### config.mk
export PLATFORM = asap7
export DESIGN_NAME = button_event_decoder_flat
export DESIGN_NICKNAME = d
export VERILOG_FILES = /design/src/rtl/button_event_decoder_if.sv /design/src/rtl/button_event_decoder.sv /design/src/flat_wrapper.sv
export SDC_FILE = /design/constraint.sdc
export NUM_CORES = 1
export LEC_CHECK = 0
export BUFFER_PORTS_ARGS = -buffer_cell BUFx2_ASAP7_75t_R
export CORE_MARGIN = 1
export CORE_UTILIZATION = 35
export CORNER = BC
export DETAILED_ROUTE_END_ITERATION = 8
export PLACE_DENSITY_LB_ADDON = 0.12
export SYNTH_ARGS = -nofsm -noshare
export SYNTH_HDL_FRONTEND = slang
export SYNTH_SLANG_ARGS = --single-unit
### constraint.sdc
# times in ps, capacitances in fF
create_clock -name clock -period 294 [get_ports clock]
set_clock_uncertainty 15 [all_clocks]
set_input_delay 29.4 -clock clock [delete_from_list [all_inputs] [get_ports clock]]
set_output_delay 29.4 -clock clock [all_outputs]
set_load 0.5 [all_outputs]
### src/rtl/button_event_decoder_if.sv
// Button event bus: the debounced level goes in, the decoded event pulses
// and the held level come out.
interface button_event_decoder_if;
  logic clean;
  logic press;
  // release and repeat are reserved words, so those two pulses carry an _evt suffix
  logic release_evt;
  logic long_press;
  logic repeat_evt;
  logic single_click;
  logic double_click;
  logic held;

  modport master (
    output clean,
    input  press, release_evt, long_press, repeat_evt,
    input  single_click, double_click, held
  );

  modport slave (
    input  clean,
    output press, release_evt, long_press, repeat_evt,
    output single_click, double_click, held
  );
endinterface

### src/rtl/button_event_decoder.sv
// Turns a debounced button level into press/release, long-press, auto-repeat,
// single-click and double-click pulses, all registered.
module button_event_decoder #(
  parameter int unsigned LONG_DELAY    = 32500000,
  parameter int unsigned REPEAT_DELAY  = 6500000,
  parameter int unsigned DCLICK_WINDOW = 19500000,
  parameter int unsigned NBITS         = 26
) (
  input  logic                  clock,
  input  logic                  reset,
  button_event_decoder_if.slave bus
);

  typedef enum logic [1:0] {IDLE, HELD, LONG, WAIT2} state_t;

  localparam logic [NBITS-1:0] ONE         = NBITS'(1);
  localparam logic [NBITS-1:0] LONG_LAST   = NBITS'(LONG_DELAY - 1);
  localparam logic [NBITS-1:0] REPEAT_LAST = NBITS'(REPEAT_DELAY - 1);
  localparam logic [NBITS-1:0] DCLICK_LAST = NBITS'(DCLICK_WINDOW - 1);

  state_t           state;
  logic [NBITS-1:0] count;
  logic             second;
  logic             prev;
  logic             rise;
  logic             fall;

  assign rise = bus.clean & ~prev;
  assign fall = ~bus.clean & prev;

  // NOTE: all state and outputs live in one clocked block with non-blocking
  // assignments, so every branch reads the values from before this edge.
  always_ff @(posedge clock or posedge reset) begin
    if (reset) begin
      state            <= IDLE;
      count            <= '0;
      second           <= 1'b0;
      // Reset to "pressed" so a button held through reset needs a fresh press.
      prev             <= 1'b1;
      bus.press        <= 1'b0;
      bus.release_evt  <= 1'b0;
      bus.long_press   <= 1'b0;
      bus.repeat_evt   <= 1'b0;
      bus.single_click <= 1'b0;
      bus.double_click <= 1'b0;
      bus.held         <= 1'b0;
    end else begin
      prev             <= bus.clean;
      bus.press        <= 1'b0;
      bus.release_evt  <= 1'b0;
      bus.long_press   <= 1'b0;
      bus.repeat_evt   <= 1'b0;
      bus.single_click <= 1'b0;
      bus.double_click <= 1'b0;

      unique case (state)
        IDLE: begin
          count    <= '0;
          bus.held <= rise;
          if (rise) begin
            bus.press <= 1'b1;
            second    <= 1'b0;
            state     <= HELD;
          end
        end

        HELD: begin
          // A release on the long-press boundary still counts as a short press.
          if (fall) begin
            bus.release_evt <= 1'b1;
            bus.held        <= 1'b0;
            count           <= '0;
            state           <= second ? IDLE : WAIT2;
          end else if (count == LONG_LAST) begin
            bus.long_press <= 1'b1;
            bus.held       <= 1'b1;
            count          <= '0;
            state          <= LONG;
          end else begin
            bus.held <= 1'b1;
            count    <= count + ONE;
          end
        end

        LONG: begin
          if (fall) begin
            bus.release_evt <= 1'b1;
            bus.held        <= 1'b0;
            count           <= '0;
            state           <= IDLE;
          end else if (count == REPEAT_LAST) begin
            bus.repeat_evt <= 1'b1;
            bus.held       <= 1'b1;
            count          <= '0;
          end else begin
            bus.held <= 1'b1;
            count    <= count + ONE;
          end
        end

        WAIT2: begin
          bus.held <= rise;
          // A rise on the timeout cycle beats the single-click timeout.
          if (rise) begin
            bus.press        <= 1'b1;
            bus.double_click <= 1'b1;
            second           <= 1'b1;
            count            <= '0;
            state            <= HELD;
          end else if (count == DCLICK_LAST) begin
            bus.single_click <= 1'b1;
            count            <= '0;
            state            <= IDLE;
          end else begin
            count <= count + ONE;
          end
        end

        default: begin
          bus.held <= 1'b0;
          count    <= '0;
          state    <= IDLE;
        end
      endcase
    end
  end

endmodule

### src/flat_wrapper.sv
// flat-port wrapper written by rule: the top's interface ports become plain ports
module button_event_decoder_flat 
#(
  parameter int unsigned LONG_DELAY    = 32500000,
  parameter int unsigned REPEAT_DELAY  = 6500000,
  parameter int unsigned DCLICK_WINDOW = 19500000,
  parameter int unsigned NBITS         = 26
)
  (clock, reset, bus_clean, bus_press, bus_release_evt, bus_long_press, bus_repeat_evt, bus_single_click, bus_double_click, bus_held);
  button_event_decoder_if bus_i ();
  input  logic clock;
  input  logic reset;
  input wire logic [$bits(bus_i.clean)-1:0] bus_clean;
  output wire logic [$bits(bus_i.press)-1:0] bus_press;
  output wire logic [$bits(bus_i.release_evt)-1:0] bus_release_evt;
  output wire logic [$bits(bus_i.long_press)-1:0] bus_long_press;
  output wire logic [$bits(bus_i.repeat_evt)-1:0] bus_repeat_evt;
  output wire logic [$bits(bus_i.single_click)-1:0] bus_single_click;
  output wire logic [$bits(bus_i.double_click)-1:0] bus_double_click;
  output wire logic [$bits(bus_i.held)-1:0] bus_held;
  assign bus_i.clean = bus_clean;
  assign bus_press = bus_i.press;
  assign bus_release_evt = bus_i.release_evt;
  assign bus_long_press = bus_i.long_press;
  assign bus_repeat_evt = bus_i.repeat_evt;
  assign bus_single_click = bus_i.single_click;
  assign bus_double_click = bus_i.double_click;
  assign bus_held = bus_i.held;
  button_event_decoder #(.LONG_DELAY(LONG_DELAY), .REPEAT_DELAY(REPEAT_DELAY), .DCLICK_WINDOW(DCLICK_WINDOW), .NBITS(NBITS)) u_core (.clock(clock), .reset(reset), .bus(bus_i));
endmodule
### asap7_excerpts/config.mk
# Some lines of asap7/config.mk
# The design's config.mk overrides what is set with ?=.
export DONT_USE_CELLS          = *x1p*_ASAP7* *xp*_ASAP7*
export DONT_USE_CELLS          += SDF* ICG*
export MIN_ROUTING_LAYER       ?= M2
export MIN_CLK_ROUTING_LAYER   ?= M4
export MAX_ROUTING_LAYER       ?= M7
### asap7_excerpts/tech.lef
# Some lines of asap7/lef/asap7_tech_1x_201209.lef
LAYER M1
  TYPE ROUTING ;
  DIRECTION VERTICAL ;
  PITCH 0.036 ;
  WIDTH 0.018 ;
END M1
LAYER M2
  TYPE ROUTING ;
  DIRECTION HORIZONTAL ;
  WIDTH 0.018 ;
  PITCH 0.045 0.036 ;
END M2
LAYER M3
  TYPE ROUTING ;
  DIRECTION VERTICAL ;
  PITCH 0.036 ;
  WIDTH 0.018 ;
END M3
LAYER M4
  TYPE ROUTING ;
  DIRECTION HORIZONTAL ;
  PITCH 0.048 ;
  WIDTH 0.024 ;
END M4
LAYER M5
  TYPE ROUTING ;
  DIRECTION VERTICAL ;
  PITCH 0.048 ;
  WIDTH 0.024 ;
END M5
LAYER M6
  TYPE ROUTING ;
  DIRECTION HORIZONTAL ;
  PITCH 0.064 ;
  WIDTH 0.032 ;
END M6
LAYER M7
  TYPE ROUTING ;
  DIRECTION VERTICAL ;
  PITCH 0.064 ;
  WIDTH 0.032 ;
  TYPE ROUTING ;
  DIRECTION VERTICAL ;
END M7
# Some lines of asap7/lef/asap7sc7p5t_28_R_1x_220121a.lef
SITE asap7sc7p5t
  CLASS CORE ;
  SIZE 0.054 BY 0.270 ;
END asap7sc7p5t
### asap7_excerpts/setRC.tcl
# Some lines of asap7/setRC.tcl
# Resistance in kohm and capacitance in fF, per um of wire. Final timing uses extracted values instead.
set_layer_rc -layer M2 -resistance 4.62311E-02 -capacitance 1.84542E-01
set_layer_rc -layer M3 -resistance 3.63251E-02 -capacitance 1.53955E-01
set_layer_rc -layer M4 -resistance 2.03083E-02 -capacitance 1.89434E-01
set_layer_rc -layer M5 -resistance 1.93005E-02 -capacitance 1.71593E-01
set_layer_rc -layer M6 -resistance 1.18619E-02 -capacitance 1.76146E-01
set_layer_rc -layer M7 -resistance 1.25311E-02 -capacitance 1.47030E-01
set_wire_rc -signal -resistance 3.23151E-02 -capacitance 1.73323E-01
set_wire_rc -clock -resistance 5.13971E-02 -capacitance 1.44549E-01
### asap7_excerpts/cells.lib
/* Parts of the Liberty data used for synthesis and timing (excerpt, values as in the source).
   Cells: for some kinds of gate, the type with the most instances after synthesis of run 1. Some
   cells of the worst setup path after synthesis of run 1 are included. Some of that path's arcs
   have their delay table, with only the index points near the path's slews and loads. Further
   tables are examples, with their first few index points only. All files have the units and
   conditions of the first. Other cells, attributes and tables are omitted. */
/* asap7/lib/NLDM/asap7sc7p5t_INVBUF_RVT_FF_nldm_220122.lib.gz */
library (asap7sc7p5t_INVBUF_RVT_FF_nldm_211120) {
  delay_model : table_lookup;
  capacitive_load_unit (1,ff);
  leakage_power_unit : "1pW";
  time_unit : "1ps";
  voltage_unit : "1V";
  nom_temperature : 0;
  nom_voltage : 0.77;
  operating_conditions (PVT_0P77V_0C) {
    process : 1;
    temperature : 0;
    voltage : 0.77;
  }
  lu_table_template (delay_template_7x7_x1) {
    variable_1 : input_net_transition;
    variable_2 : total_output_net_capacitance;
  }
  cell (BUFx3_ASAP7_75t_R) {
    area : 0.08748;
    pin (Y) {
      direction : output;
      function : "A";
      timing () {
        related_pin : "A";
        timing_sense : positive_unate;
        timing_type : combinational;
        cell_fall (delay_template_7x7_x1) {
          index_1 ("10, 20, 40");
          index_2 ("2.88, 5.76, 11.52");
          values ( \
            "15.4008, 18.1104, 22.91", \
            "18.4813, 21.196, 26.0084", \
            "23.1935, 26.0286, 30.9357" \
          );
        }
      }
    }
    pin (A) {
      direction : input;
      capacitance : 0.693513;
    }
  }
  cell (INVx1_ASAP7_75t_R) {
    area : 0.04374;
    leakage_power () {
      value : 32.6162;
    }
    pin (Y) {
      direction : output;
      function : "!A";
    }
    pin (A) {
      direction : input;
      capacitance : 0.683716;
    }
  }
}
/* asap7/lib/NLDM/asap7sc7p5t_OA_RVT_FF_nldm_211120.lib.gz */
library (asap7sc7p5t_OA_RVT_FF_nldm_211120) {
  lu_table_template (delay_template_7x7_x1) {
    variable_1 : input_net_transition;
    variable_2 : total_output_net_capacitance;
  }
  cell (OAI21x1_ASAP7_75t_R) {
    area : 0.11664;
    pin (Y) {
      direction : output;
      function : "(!A1 * !A2) + (!B)";
      timing () {
        related_pin : "A2";
        timing_sense : negative_unate;
        timing_type : combinational;
        cell_rise (delay_template_7x7_x1) {
          index_1 ("10, 20");
          index_2 ("0.72, 1.44");
          values ( \
            "8.79694, 10.7015", \
            "10.6223, 12.7978" \
          );
        }
      }
    }
    pin (A1) {
      direction : input;
      capacitance : 1.23921;
    }
    pin (A2) {
      direction : input;
      capacitance : 1.07892;
    }
    pin (B) {
      direction : input;
      capacitance : 1.37889;
    }
  }
}
/* asap7/lib/NLDM/asap7sc7p5t_SIMPLE_RVT_FF_nldm_211120.lib.gz */
library (asap7sc7p5t_SIMPLE_RVT_FF_nldm_250407) {
  lu_table_template (delay_template_7x7) {
    variable_1 : input_net_transition;
    variable_2 : total_output_net_capacitance;
  }
  cell (AND3x1_ASAP7_75t_R) {
    area : 0.08748;
    cell_leakage_power : 64.4823;
    leakage_power () {
      value : 64.4823;
    }
    pin (Y) {
      direction : output;
      function : "(A * B * C)";
    }
    pin (A) {
      direction : input;
      capacitance : 0.653322;
    }
    pin (B) {
      direction : input;
      capacitance : 0.612447;
    }
    pin (C) {
      direction : input;
      capacitance : 0.645417;
    }
  }
  cell (AND3x2_ASAP7_75t_R) {
    area : 0.10206;
    pin (Y) {
      direction : output;
      function : "(A * B * C)";
      timing () {
        related_pin : "C";
        timing_sense : positive_unate;
        timing_type : combinational;
        cell_rise (delay_template_7x7) {
          index_1 ("10, 20");
          index_2 ("1.44, 2.88");
          values ( \
            "21.5565, 24.4839", \
            "22.8341, 25.763" \
          );
        }
      }
    }
    pin (A) {
      direction : input;
      capacitance : 0.654126;
    }
    pin (B) {
      direction : input;
      capacitance : 0.612335;
    }
    pin (C) {
      direction : input;
      capacitance : 0.645518;
    }
  }
  cell (NAND2x1_ASAP7_75t_R) {
    area : 0.08748;
    cell_leakage_power : 73.0228;
    leakage_power () {
      value : 73.0228;
    }
    pin (Y) {
      direction : output;
      function : "(!A) + (!B)";
    }
    pin (A) {
      direction : input;
      capacitance : 1.07898;
    }
    pin (B) {
      direction : input;
      capacitance : 1.08055;
    }
  }
  cell (OR4x1_ASAP7_75t_R) {
    area : 0.10206;
    pin (Y) {
      direction : output;
      function : "(A) + (B) + (C) + (D)";
      timing () {
        related_pin : "C";
        timing_sense : positive_unate;
        timing_type : combinational;
        cell_fall (delay_template_7x7) {
          index_1 ("20, 40");
          index_2 ("1.44, 2.88, 5.76, 11.52");
          values ( \
            "30.5369, 35.2469, 43.1719, 57.2928", \
            "33.6204, 38.3894, 46.3987, 60.5524" \
          );
        }
      }
    }
    pin (A) {
      direction : input;
      capacitance : 0.65693;
    }
    pin (B) {
      direction : input;
      capacitance : 0.613645;
    }
    pin (C) {
      direction : input;
      capacitance : 0.612334;
    }
    pin (D) {
      direction : input;
      capacitance : 0.630443;
    }
  }
}
/* asap7/lib/NLDM/asap7sc7p5t_SEQ_RVT_FF_nldm_220123.lib */
library (asap7sc7p5t_SEQ_RVT_FF_nldm_220123) {
  power_lut_template (passive_power_template_7x1) {
    variable_1 : input_transition_time;
  }
  cell (DFFASRHQNx1_ASAP7_75t_R) {
    area : 0.37908;
    leakage_power () {
      value : 190.671;
    }
    pin (QN) {
      direction : output;
      function : "IQN";
    }
    pin (CLK) {
      direction : input;
      capacitance : 0.503152;
      internal_power () {
        when : "(!D * !RESETN * !SETN * !QN)";
        rise_power (passive_power_template_7x1) {
          index_1 ("5, 10");
          values ( \
            "0.3345, 0.32966" \
          );
        }
      }
    }
    pin (D) {
      direction : input;
      capacitance : 0.623429;
    }
    pin (RESETN) {
      direction : input;
      capacitance : 0.802909;
    }
    pin (SETN) {
      direction : input;
      capacitance : 1.16446;
    }
    ff (IQN,IQNN) {
      clear : "!SETN";
      clocked_on : "CLK";
      next_state : "!D";
      preset : "!RESETN";
    }
  }
}
# Cells and area after synthesis of run 1, for the excerpt's cell types
# lib_cell n area_um2
set synth_cells_by_type {}
lappend synth_cells_by_type {DFFASRHQNx1 37 14.026}
lappend synth_cells_by_type {NAND2x1 23 2.012}
lappend synth_cells_by_type {INVx1 21 0.919}
lappend synth_cells_by_type {AND3x1 20 1.750}
lappend synth_cells_by_type {OR4x1 12 1.225}
lappend synth_cells_by_type {OAI21x1 4 0.467}
lappend synth_cells_by_type {AND3x2 3 0.306}
lappend synth_cells_by_type {BUFx3 1 0.087}
lappend synth_cells_by_type {{other types (18)} 66 6.838}
lappend synth_cells_by_type {{all cells} 187 27.629}

# Worst setup path after synthesis of run 1, arc by arc
# Ideal clock, no wire load.
dict set report synth_path_start {
  kind {reg2reg}
  launch_clock_arrival_ps 0.0
}
# lib_cell arc edge_in_out input_slew_ps load_fF cell_delay_ps t_out_ps
set synth_path_arcs {}
lappend synth_path_arcs {DFFASRHQNx1 {CLK -> QN} {rise -> fall} 0.0 3.99 48.9 48.9}
lappend synth_path_arcs {OR5x1 {A -> Y} {fall -> fall} 32.1 0.69 31.2 80.2}
lappend synth_path_arcs {BUFx3 {A -> Y} {fall -> fall} 11.4 5.16 18.0 98.2}
lappend synth_path_arcs {OR5x1 {D -> Y} {fall -> fall} 11.9 4.16 44.3 142.5}
lappend synth_path_arcs {OR4x1 {C -> Y} {fall -> fall} 28.9 3.53 38.4 180.9}
lappend synth_path_arcs {OR3x1 {C -> Y} {fall -> fall} 24.0 2.76 29.3 210.3}
lappend synth_path_arcs {OAI21x1 {A2 -> Y} {fall -> rise} 18.9 0.65 10.2 220.5}
lappend synth_path_arcs {AND3x2 {C -> Y} {rise -> rise} 16.1 0.62 20.7 241.2}
dict set report synth_path_end {
  arrival_time_ps 241.2
  required_ps 264.2
  slack_ps 23.1
}

==> results of run 1 <==
power breakdown:
group          internal [mW]  leakage [nW]  total (mW)  switching [mW]
Clock                 0.0359         0.348      0.0952          0.0593
Combinational         0.0781          10.3       0.163          0.0844
Sequential             0.145          3.78       0.161          0.0162
path summary, 6_finish.rpt:
kind	startpoint	slack, ps	end	depth (start not counted)
worst max-delay path	u_core.count[2]	17	u_core.count[24]	6
worst min-delay path	bus_clean	8	u_core.prev	3
worst max register to register	u_core.count[2]	17	u_core.count[24]	6
worst min register to register	u_core.count[4]	34	u_core.count[4]	2
max in group asynchronous	reset	187	u_core.count[20]	4
min in group asynchronous	reset	10	u_core.bus.repeat_evt	3
metrics by stage:
step | setup WS [ps] | hold slack [ps] | util (%) | area (µm²) | instances
floorplan | 23.1 | 4.43 | - | 29.2 | 223
global placement | 23.9 | 23.7 | 41.7 | 31.9 | 300
detailed placement | 22.6 | 24.0 | 41.7 | 31.9 | 300
CTS | 18.7 | 6.49 | 42.8 | 32.7 | 311
global route | 12.4 | 6.22 | 42.8 | 32.7 | 311
finish | 17.0 | 8.01 | 42.8 | 32.7 | 311
timing repair:
action | in CTS | in global routing
setup buffers | 0 | 0
hold endpoints to repair | 10 | 0
gates resized for setup | 0 | 0
hold buffers | 3 | 0
cell usage in the layout (no fill, tap or decap):
cell / synthesis / final
BUFx3: 1 / 11
OR3x1: 13 / 13
AND3x1: 20 / 20
AO221x1: 1 / 1
AOI211x1: 2 / 2
OR4x1: 12 / 12
XOR2x2: 3 / 3
OR2x2: 12 / 12
XNOR2x1: 1 / 1
OA211x2: 4 / 4
BUFx2: 3 / 20
OAI21x1: 4 / 4
OA21x2: 1 / 1
NAND2x1: 23 / 23
DFFASRHQNx1: 37 / 37
TIEHIx1: 1 / 37
MAJx2: 1 / 1
NOR2x1: 4 / 4
OR5x1: 6 / 6
AND3x2: 3 / 3
AND4x1: 2 / 2
AND2x2: 5 / 5
INVx1: 21 / 21
AND2x4: 1 / 1
AO21x1: 3 / 3
registers in the layout, indices dropped and copies added, names as in the netlist:
signal                   cells
u_core.count                26
u_core.state                 2
u_core.bus.double_click      1
u_core.bus.held              1
u_core.bus.long_press        1
u_core.bus.press             1
u_core.bus.release_evt       1
u_core.bus.repeat_evt        1
u_core.bus.single_click      1
u_core.prev                  1
u_core.second                1
cell type report:
class,count,area [µm²]
clock buffer,8,0.583
fill,398,43.8
inverter,21,0.919
multi-input combinational,121,11.9
sequential,37,14.0
tap,64,1.87
tie,37,1.62
timing repair buffer,23,1.84
logic make-up (layout without fill, tap and decap cells):
kind of cell / Yosys count / in the layout
compound gates: 15 / 15
simple gates: 101 / 101
other cells: 1 / 37
xor+xnor: 4 / 4
fa+ha+maj: 1 / 1
buf+inv: 28 / 52
flops: 37 / 37
critical path: cells and delay by family (launching register included):
| family | cells | cell delay, ps |
|---|---|---|
| DFF | 1 | 52 |
| AOI/OAI and AO/OA | 1 | 11 |
| and+or+nand+nor | 5 | 185 |
routing by layer:
layer / up-vias / global-route usage [%] / share of wire (%)
M1: 717 / - / -
M2: 1008 / 12.3 / 47
M3: 65 / 9.08 / 44
M4: 10 / 1.57 / 6.7
M5: 0 / 1.42 / 1.9
M6: 0 / 0 / 0
M7: - / 0 / 0
==> metrics.cfg, run 1 <==
[run_status]
status = complete, no violations

[synthesis]
postSynth.asyncResetShare_pct = 100
synthTopCellsByCount = 37 x DFFASRHQNx1, 23 x NAND2x1, 21 x INVx1
synthSimpleGateAreaFrac_pct = 33.7
syn_inst = 187
synth_flop_cell = DFFASRHQNx1
synth_most_common_cell = DFFASRHQNx1
synthTopCellsByArea = DFFASRHQNx1 51%, NAND2x1 7.3%, AND3x1 6.3%
synth-seq-cells = 37
synth-xor-area-share_pct = 2.37
synth_top_area_cell = DFFASRHQNx1
synth_comb_area_leader = simple AND/OR/NAND/NOR gates
synthAdderAreaFrac_pct = 0.475
ys_seq_area_share_pct = 50.8
yosysUniqueCellTypes = 26
synth.top_cell.area_share_pct = 50.8
synth_warnings = 1
netlist_area_um2 = 27.6
synth-compound-area-share_pct = 6.49
synth.avg_cell_area_um2 = 0.148

[sta]
finalHoldViolations = 0
rsz0062_at_grt = false
final-setup-viol-count = 0
fin_crit_sh_pct = 94.2
slew_headroom_pct = 65.1
slew_viol_final = 0
period_needed_ps = 277
fmax_mhz = 3610
worstMarginPinSlew_ps = 112
tns_ps = 0

[clock_network]
tritoncts = done
h-tree-depth = 2
clock_latency_ps = 38
cts_root_buf = BUFx2
clk_path_buf_depth = 2
clk_pin_slew_ps = 24
cts_made_buffers = 5
cts_sinks = 37

[placement]
dpl.hpwl_um = 352
portBuffers = 9
place_congestion = 0.525

[pwr]
power_mw = 0.419
p_leak_nw = 14.4
peakVddDrop_v = 0.00257
p_per_area_mw_per_mm2 = 12800

[floorplan]
start_util_pct = 36.1
fp.dieW_um = 10.9
num_rows = 32
dieArea_um2 = 118
ios = 10
die_y_um = 10.9
core_area_um2 = 76.5

[detailed_routing]
wl_m4_um = 31
drc = 0
drt_iter0_markers = 49
routed_wl_um = 464
wl_m3_um = 206
wl_m2_um = 216
antenna_left = 0
firstDrtPassIters = 2
vias = 1800
wl_per_cell_um = 1.49
vias_per_cell = 5.79

[worst_setup_path]
startpoint_type = flip-flop
crit_fanout = 8
worst_ep_arrival_time_ps = 287
cp_slowest_cell = DFFASRHQNx1
critPathKind = flip-flop to flip-flop
path_common_cell = OR5x1
max_stage_delay_ps = 52
required_ps = 304
endpoint_kind = flip-flop
crit_path_cell_trace = OR5x1 -> OR5x1 -> OR4x1 -> OR3x1 -> OAI21x1 -> AND3x2

[cells_and_area]
insertedDiodeCount = 0
nets = 249
area_delta_synth_final_pct = 18.5
drive_above_1_share_pct = 24.7

[job]
drv_cap = 0

[global_route]
grt_max_degree = 21
grt_pass1_wl_um = 774
grt_usage_pct = 4.97
grt_pass1_vias = 1655
overflow = 0

[hold_path]
min_path_type = input pin to flip-flop

Note: power is estimated with default switching activity, not from simulation.
==> run 2: changes to the inputs <==
--- a/config.mk
+++ b/config.mk
@@ -7,7 +7,7 @@
 export LEC_CHECK = 0
 export BUFFER_PORTS_ARGS = -buffer_cell BUFx2_ASAP7_75t_R
 export CORE_MARGIN = 1
-export CORE_UTILIZATION = 35
+export CORE_UTILIZATION = 54
 export CORNER = BC
 export DETAILED_ROUTE_END_ITERATION = 8
 export PLACE_DENSITY_LB_ADDON = 0.12
==> constraint.sdc (replaced) <==
# times in ps, capacitances in fF
create_clock -name clock -period 294 [get_ports clock]
set_clock_uncertainty 15 [all_clocks]
set_input_delay 58.8 -clock clock [delete_from_list [all_inputs] [get_ports clock]]
set_output_delay 58.8 -clock clock [all_outputs]
set_load 0.5 [all_outputs]
==> run 2 against run 1 <==
  * Register-to-register slack got worse by 5 ps
  * Worst hold slack improved by 2.4 ps
  * Design area decreased by 2.4%
  * Non-clock buffer count decreased by 6
  * Via count increased by 1.9%
  * Global-route usage increased by 1.9 points
  * First-iteration DRC count increased by 37%
  * Power decreased by 0.36%
  * Largest cell class unchanged
  * Highest routed layer unchanged
==> metrics.cfg, run 2 (same netlist as run 1, synthesis figures left out) <==
[worst_setup_path]
startpoint_type = flip-flop
worst_ep_arrival_time_ps = 302  ; +15 ps
crit_fanout = 14  ; +6
endpoint_kind = flip-flop
r2r_start = u_core.count[2]
crit_start = u_core.count[2]
critPathKind = flip-flop to flip-flop
required_ps = 314  ; +11 ps

[clock_network]
cts_sinks = 37  ; unchanged
h-tree-depth = 2  ; unchanged
clock_latency_ps = 37  ; about the same
cts_made_buffers = 5  ; unchanged
post_cts_resized = 0  ; unchanged
tritoncts = done
cts_root_buf = BUFx2
clk_pin_slew_ps = 22  ; about the same
clk_path_buf_depth = 2  ; unchanged
cts.hold.buffers_added = 0  ; -3
cts_setup_buffers = 0  ; unchanged

[detailed_routing]
routed_wl_um = 448  ; -3.4%
drt_iter0_markers = 67  ; +37%
wl_m4_um = 34  ; +9.7%
drc = 0  ; unchanged
firstDrtPassIters = 4  ; +2
wl_m3_um = 243  ; +18%
wl_m2_um = 161  ; -25%
wl_per_cell_um = 1.53  ; +2.8%
antenna_left = 0  ; unchanged
vias_per_cell = 6.28  ; +8.6%
vias = 1835  ; +1.9%

[sta]
slew_viol_final = 0  ; unchanged
final-setup-viol-count = 0  ; unchanged
period_needed_ps = 281  ; +4.51 ps
rsz0062_at_grt = false
finalHoldViolations = 0  ; unchanged
worstMarginPinSlew_ps = 121  ; +9.51 ps
tns_ps = 0  ; unchanged
fmax_mhz = 3550  ; -1.6%
slew_headroom_pct = 62.1  ; -3.0 points
setup_ws_ps = 12.5  ; -4.51 ps
fin_crit_sh_pct = 95.7  ; +1.5 points

[global_route]
grt_usage_pct = 6.89  ; +1.9 points
overflow = 0  ; unchanged
grt_pass1_vias = 1740  ; +5.1%
grt_pass1_wl_um = 763  ; -1.4%
grt_max_degree = 21  ; unchanged

[cells_and_area]
largest_reg_flops = 26  ; unchanged
top_regs = u_core.count: 26 flops, u_core.state: 2 flops
area_delta_synth_final_pct = 15.6
final_cell_mix = 37 x DFFASRHQNx1, 37 x TIEHIx1, 23 x NAND2x1
drive_above_1_share_pct = 22.5  ; -2.2 points
nets = 243  ; -2.4%
largest-register = u_core.count
insertedDiodeCount = 0  ; unchanged

[floorplan]
fp.dieW_um = 9.15  ; -16%
num_rows = 26  ; -19%
die_y_um = 9.15  ; -16%
dieArea_um2 = 83.8  ; -29%
core_area_um2 = 49.7  ; -35%
start_util_pct = 55.6  ; +20 points
ios = 10  ; unchanged

[hold_path]
min_path_type = input pin to flip-flop
hold_path.startpoint = bus_clean

[pwr]
power_mw = 0.417  ; -0.36%
p_per_area_mw_per_mm2 = 13100  ; +2.1%
peakVddDrop_v = 0.00341  ; +32%
p_leak_nw = 14.0  ; -3.1%

[placement]
portBuffers = 9  ; unchanged
pre_cts_ws_ps = 18.7  ; -3.94 ps
place_congestion = 0.535  ; +1.8%
dpl.hpwl_um = 344  ; -2.4%

[run_status]
status = complete, no violations

[job]
drv_cap = 0  ; unchanged

run 2: cell types whose count changed in the layout (fill, tap and decap cells not counted), sizes merged:
cell,previous run,this run
BUF,31,24
run 2: cell type report:
| cell class | instances | area, µm² |
|---|---|---|
| Clock buffer | 7 | 0.612 |
| Fill cell | 265 | 17.7 |
| Inverter | 21 | 0.919 |
| Multi-Input combinational cell | 121 | 11.9 |
| Sequential cell | 37 | 14.0 |
| Tap cell | 52 | 1.52 |
| Tie cell | 37 | 1.62 |
| Timing Repair Buffer | 17 | 1.36 |
run 2: worst paths after layout:
check | end | slack, ps | cells past startpoint
max | u_core.count[25] | 13 | 6
min | u_core.prev | 10 | 1
max reg2reg | u_core.count[25] | 13 | 6
min reg2reg | u_core.count[4] | 35 | 2
max in group asynchronous | u_core.count[14] | 168 | 3
min in group asynchronous | u_core.state[0] | 30 | 2
run 2: worst max-delay path, stage by stage, from the launching register on:
cell         delay (ps)
DFFASRHQNx1          52
OR5x1                51
OR5x1                39
OR5x1                40
AO221x1              34
BUFx3                26
AND2x4               19
run 2: metrics by stage:
stage / hold slack (ps) / utilization, % / area [µm²] / std cells
6_report: 10.4 / 64.3 / 31.9 / 292
3_5_place_dp: 34.5 / 63.1 / 31.3 / 285
3_3_place_gp: 33.7 / 63.1 / 31.3 / 285
4_1_cts: 9.77 / 64.3 / 31.9 / 292
5_1_grt: 7.43 / 64.3 / 31.9 / 292
2_1_floorplan: 31.5 / - / 29.2 / 223
run 2: layer usage:
metal  vias up  part of all wire, %  track usage [%]
M1         703                    -                -
M2        1011                   36             14.7
M3         113                   54             14.9
M4           8                  7.6             1.87
M5           0                  2.0             1.85
M6           0                    0                0
M7           -                    0                0
run 2: report_power, final:
group	leakage [nW]	switching [mW]	internal, mW
Clock	0.413	0.0563	0.0425
Sequential	3.78	0.0159	0.145
Combinational	9.78	0.0849	0.0728
Total	14.0	0.157	0.260
==> run 3: changes to the inputs <==
--- a/config.mk
+++ b/config.mk
@@ -6,11 +6,13 @@
 export NUM_CORES = 1
 export LEC_CHECK = 0
 export BUFFER_PORTS_ARGS = -buffer_cell BUFx2_ASAP7_75t_R
+export CORE_ASPECT_RATIO = 1.75
 export CORE_MARGIN = 1
 export CORE_UTILIZATION = 54
 export CORNER = BC
 export DETAILED_ROUTE_END_ITERATION = 8
 export PLACE_DENSITY_LB_ADDON = 0.12
+export SLEW_MARGIN = 30
 export SYNTH_ARGS = -nofsm -noshare
 export SYNTH_HDL_FRONTEND = slang
 export SYNTH_SLANG_ARGS = --single-unit
==> run 3 against run 2 <==
  * Wire length increased by 6.0%
  * Fmax increased by 0.86%
  * Flip-flop and latch count unchanged
  * First-iteration DRC count increased by 16%
  * Core utilization increased by 2.3 points
  * Sequential power about the same
  * Die area increased by 1.4%
  * Sequential share of layout area decreased by 1.0 points
  * Clock power increased by 7%
  * Combinational power about the same
  * Design area increased by 2.4%
  * Critical path type unchanged
==> metrics.cfg, run 3 (same netlist as run 1, synthesis figures left out) <==
[sta]
fmax_mhz = 3580  ; +0.86%
whs_ps = 8.08  ; -2.28 ps
slew_headroom_pct = 67.3  ; +5.2 points
worstMarginPinSlew_ps = 105  ; -16.5 ps
setup_ws_ps = 14.9  ; +2.41 ps
fin_crit_sh_pct = 94.9  ; -0.82 points
finalHoldViolations = 0  ; unchanged
final-setup-viol-count = 0  ; unchanged
period_needed_ps = 279  ; -2.41 ps
tns_ps = 0  ; unchanged
rsz0062_at_grt = false
slew_viol_final = 0  ; unchanged

[worst_setup_path]
path_delay_family = simple AND/OR/NAND/NOR gates
rr_worst_depth = 6  ; unchanged
crit_fanout = 6  ; -8
r2r_slack_ps = 15  ; +2 ps
endpoint_kind = flip-flop
path_common_cell = OR5x1
crit_start = u_core.count[1]
critPathKind = flip-flop to flip-flop
worst_ep_arrival_time_ps = 289  ; -13 ps
max_stage_delay_ps = 55  ; +3 ps
cp_slowest_cell = DFFASRHQNx1
r2r_start = u_core.count[1]
required_ps = 304  ; -11 ps
crit_path_cell_trace = OR5x1 -> OR5x1 -> OR4x1 -> OR3x1 -> OAI21x1 -> AND3x2
startpoint_type = flip-flop
critical_path_depth = 6  ; unchanged
worstSetupEndpoint = u_core.count[24]
r2r-end = u_core.count[24]
cp_num_buf_inv = 0  ; -1

[global_route]
grt_pass1_wl_um = 786  ; +3.0%
grt_pass1_vias = 1793  ; +3.0%
overflow = 0  ; unchanged
grt-busiest-layer = M3
grt_max_degree = 18  ; -14%
grtUsagem2_pct = 14.4  ; -0.24 points
use_m3_pct = 16.6  ; +1.6 points
grt_use_m4_pct = 1.76  ; -0.11 points
grt_usage_pct = 7.25  ; +0.36 points

[clock_network]
clk_path_buf_depth = 2  ; unchanged
cts_root_buf = BUFx2
tritoncts = done
post_cts_resized = 0  ; unchanged
cts_setup_buffers = 0  ; unchanged
cts_sinks = 37  ; unchanged
h-tree-depth = 2  ; unchanged
clk_pin_slew_ps = 26  ; +4 ps
cts_made_buffers = 5  ; unchanged
clock_latency_ps = 39  ; +2 ps
cts.hold.buffers_added = 0  ; unchanged

[placement]
portBuffers = 9  ; unchanged
place_congestion = 0.522  ; -2.3%
dpl.hpwl_um = 375  ; +8.9%
pre_cts_ws_ps = 23.4  ; +4.69 ps
dp.cells = 303  ; +6.3%

[cells_and_area]
multi_input_area_um2 = 11.9  ; unchanged
largest-register = u_core.count
largest_reg_flops = 26  ; unchanged
area_delta_synth_final_pct = 18.4
final_cell_mix = 37 x DFFASRHQNx1, 37 x TIEHIx1, 23 x NAND2x1
nets = 245  ; +0.82%
insertedDiodeCount = 0  ; unchanged
instances_no_fill = 311  ; +6.5%
drive_above_1_share_pct = 23.5  ; +0.96 points
regArea_um2 = 14.0  ; unchanged
n_fill_cell = 272  ; +2.6%
top_regs = u_core.count: 26 flops, u_core.state: 2 flops

[detailed_routing]
firstDrtPassIters = 2  ; -2
wl_per_cell_um = 1.53  ; -0.45%
routed_wl_um = 475  ; +6.0%
drc = 0  ; unchanged
vias = 1861  ; +1.4%
antenna_left = 0  ; unchanged
drt_iter0_markers = 78  ; +16%
vias_per_cell = 5.98  ; -4.8%

[floorplan]
ios = 10  ; unchanged
fp.dieW_um = 7.41  ; -19%
die_y_um = 11.5  ; +25%
num_rows = 34  ; +31%
start_util_pct = 56.3  ; +0.66 points
core_area_um2 = 49.1  ; -1.2%
dieArea_um2 = 84.9  ; +1.4%

[hold_path]
min_path_type = input pin to flip-flop
min_delay_path_depth = 1  ; unchanged

[pwr]
p_per_area_mw_per_mm2 = 13100  ; +0.53%
peakVddDrop_v = 0.00741  ; +120%
p_leak_nw = 14.4  ; +2.7%

[job]
drv_cap = 0  ; unchanged

[run_status]
status = complete, no violations

[run 3: power by group]
| group | internal [mW] | switching (mW) |
|---|---|---|
| sequential | 0.145 | 0.0172 |
| combinational | 0.0759 | 0.0854 |
| clock | 0.0443 | 0.0622 |
[run 3: stage by stage]
| stage | power (mW) | util, % | area, µm² |
|---|---|---|---|
| 6_report | 0.430 | 66.7 | 32.7 |
| 3_5_place_dp | 0.327 | 65.3 | 32.0 |
| 2_1_floorplan | 0.315 | - | 29.2 |
| 5_1_grt | 0.443 | 66.7 | 32.7 |
| 3_3_place_gp | 0.323 | 65.3 | 32.0 |
| 4_1_cts | 0.430 | 66.7 | 32.7 |
[run 3: how the worst min path moves through the flow]
stage / from / slack [ps] / endpoint
after floorplan: u_core.count[4] / 31 / u_core.count[4]
final: bus_clean / 8 / u_core.prev
after CTS: bus_clean / 9 / u_core.prev
after global routing: bus_clean / 7 / u_core.prev
after global placement: u_core.count[2] / 35 / u_core.count[2]
after detailed placement: u_core.count[4] / 35 / u_core.count[4]
[run 3: metal layers]
layer  part of all wire, %  routed length, µm  vias up
M5                     1.9                  9        0
M1                       -                  -      708
M2                      31                149     1041
M3                      60                284       97
M4                     6.5                 31       15
M6                       0                  0        0
M7                       0                  0        -
[run 3: area by class of cell]
cell class | count | share of cell area (%)
clock buffer | 7 | 1.87
sequential | 37 | 42.9
tap | 68 | 6.06
timing repair buffer | 19 | 4.86
clock inverter | 1 | 0.223
multi-input combinational | 121 | 36.4
inverter | 21 | 2.81
tie | 37 | 4.95
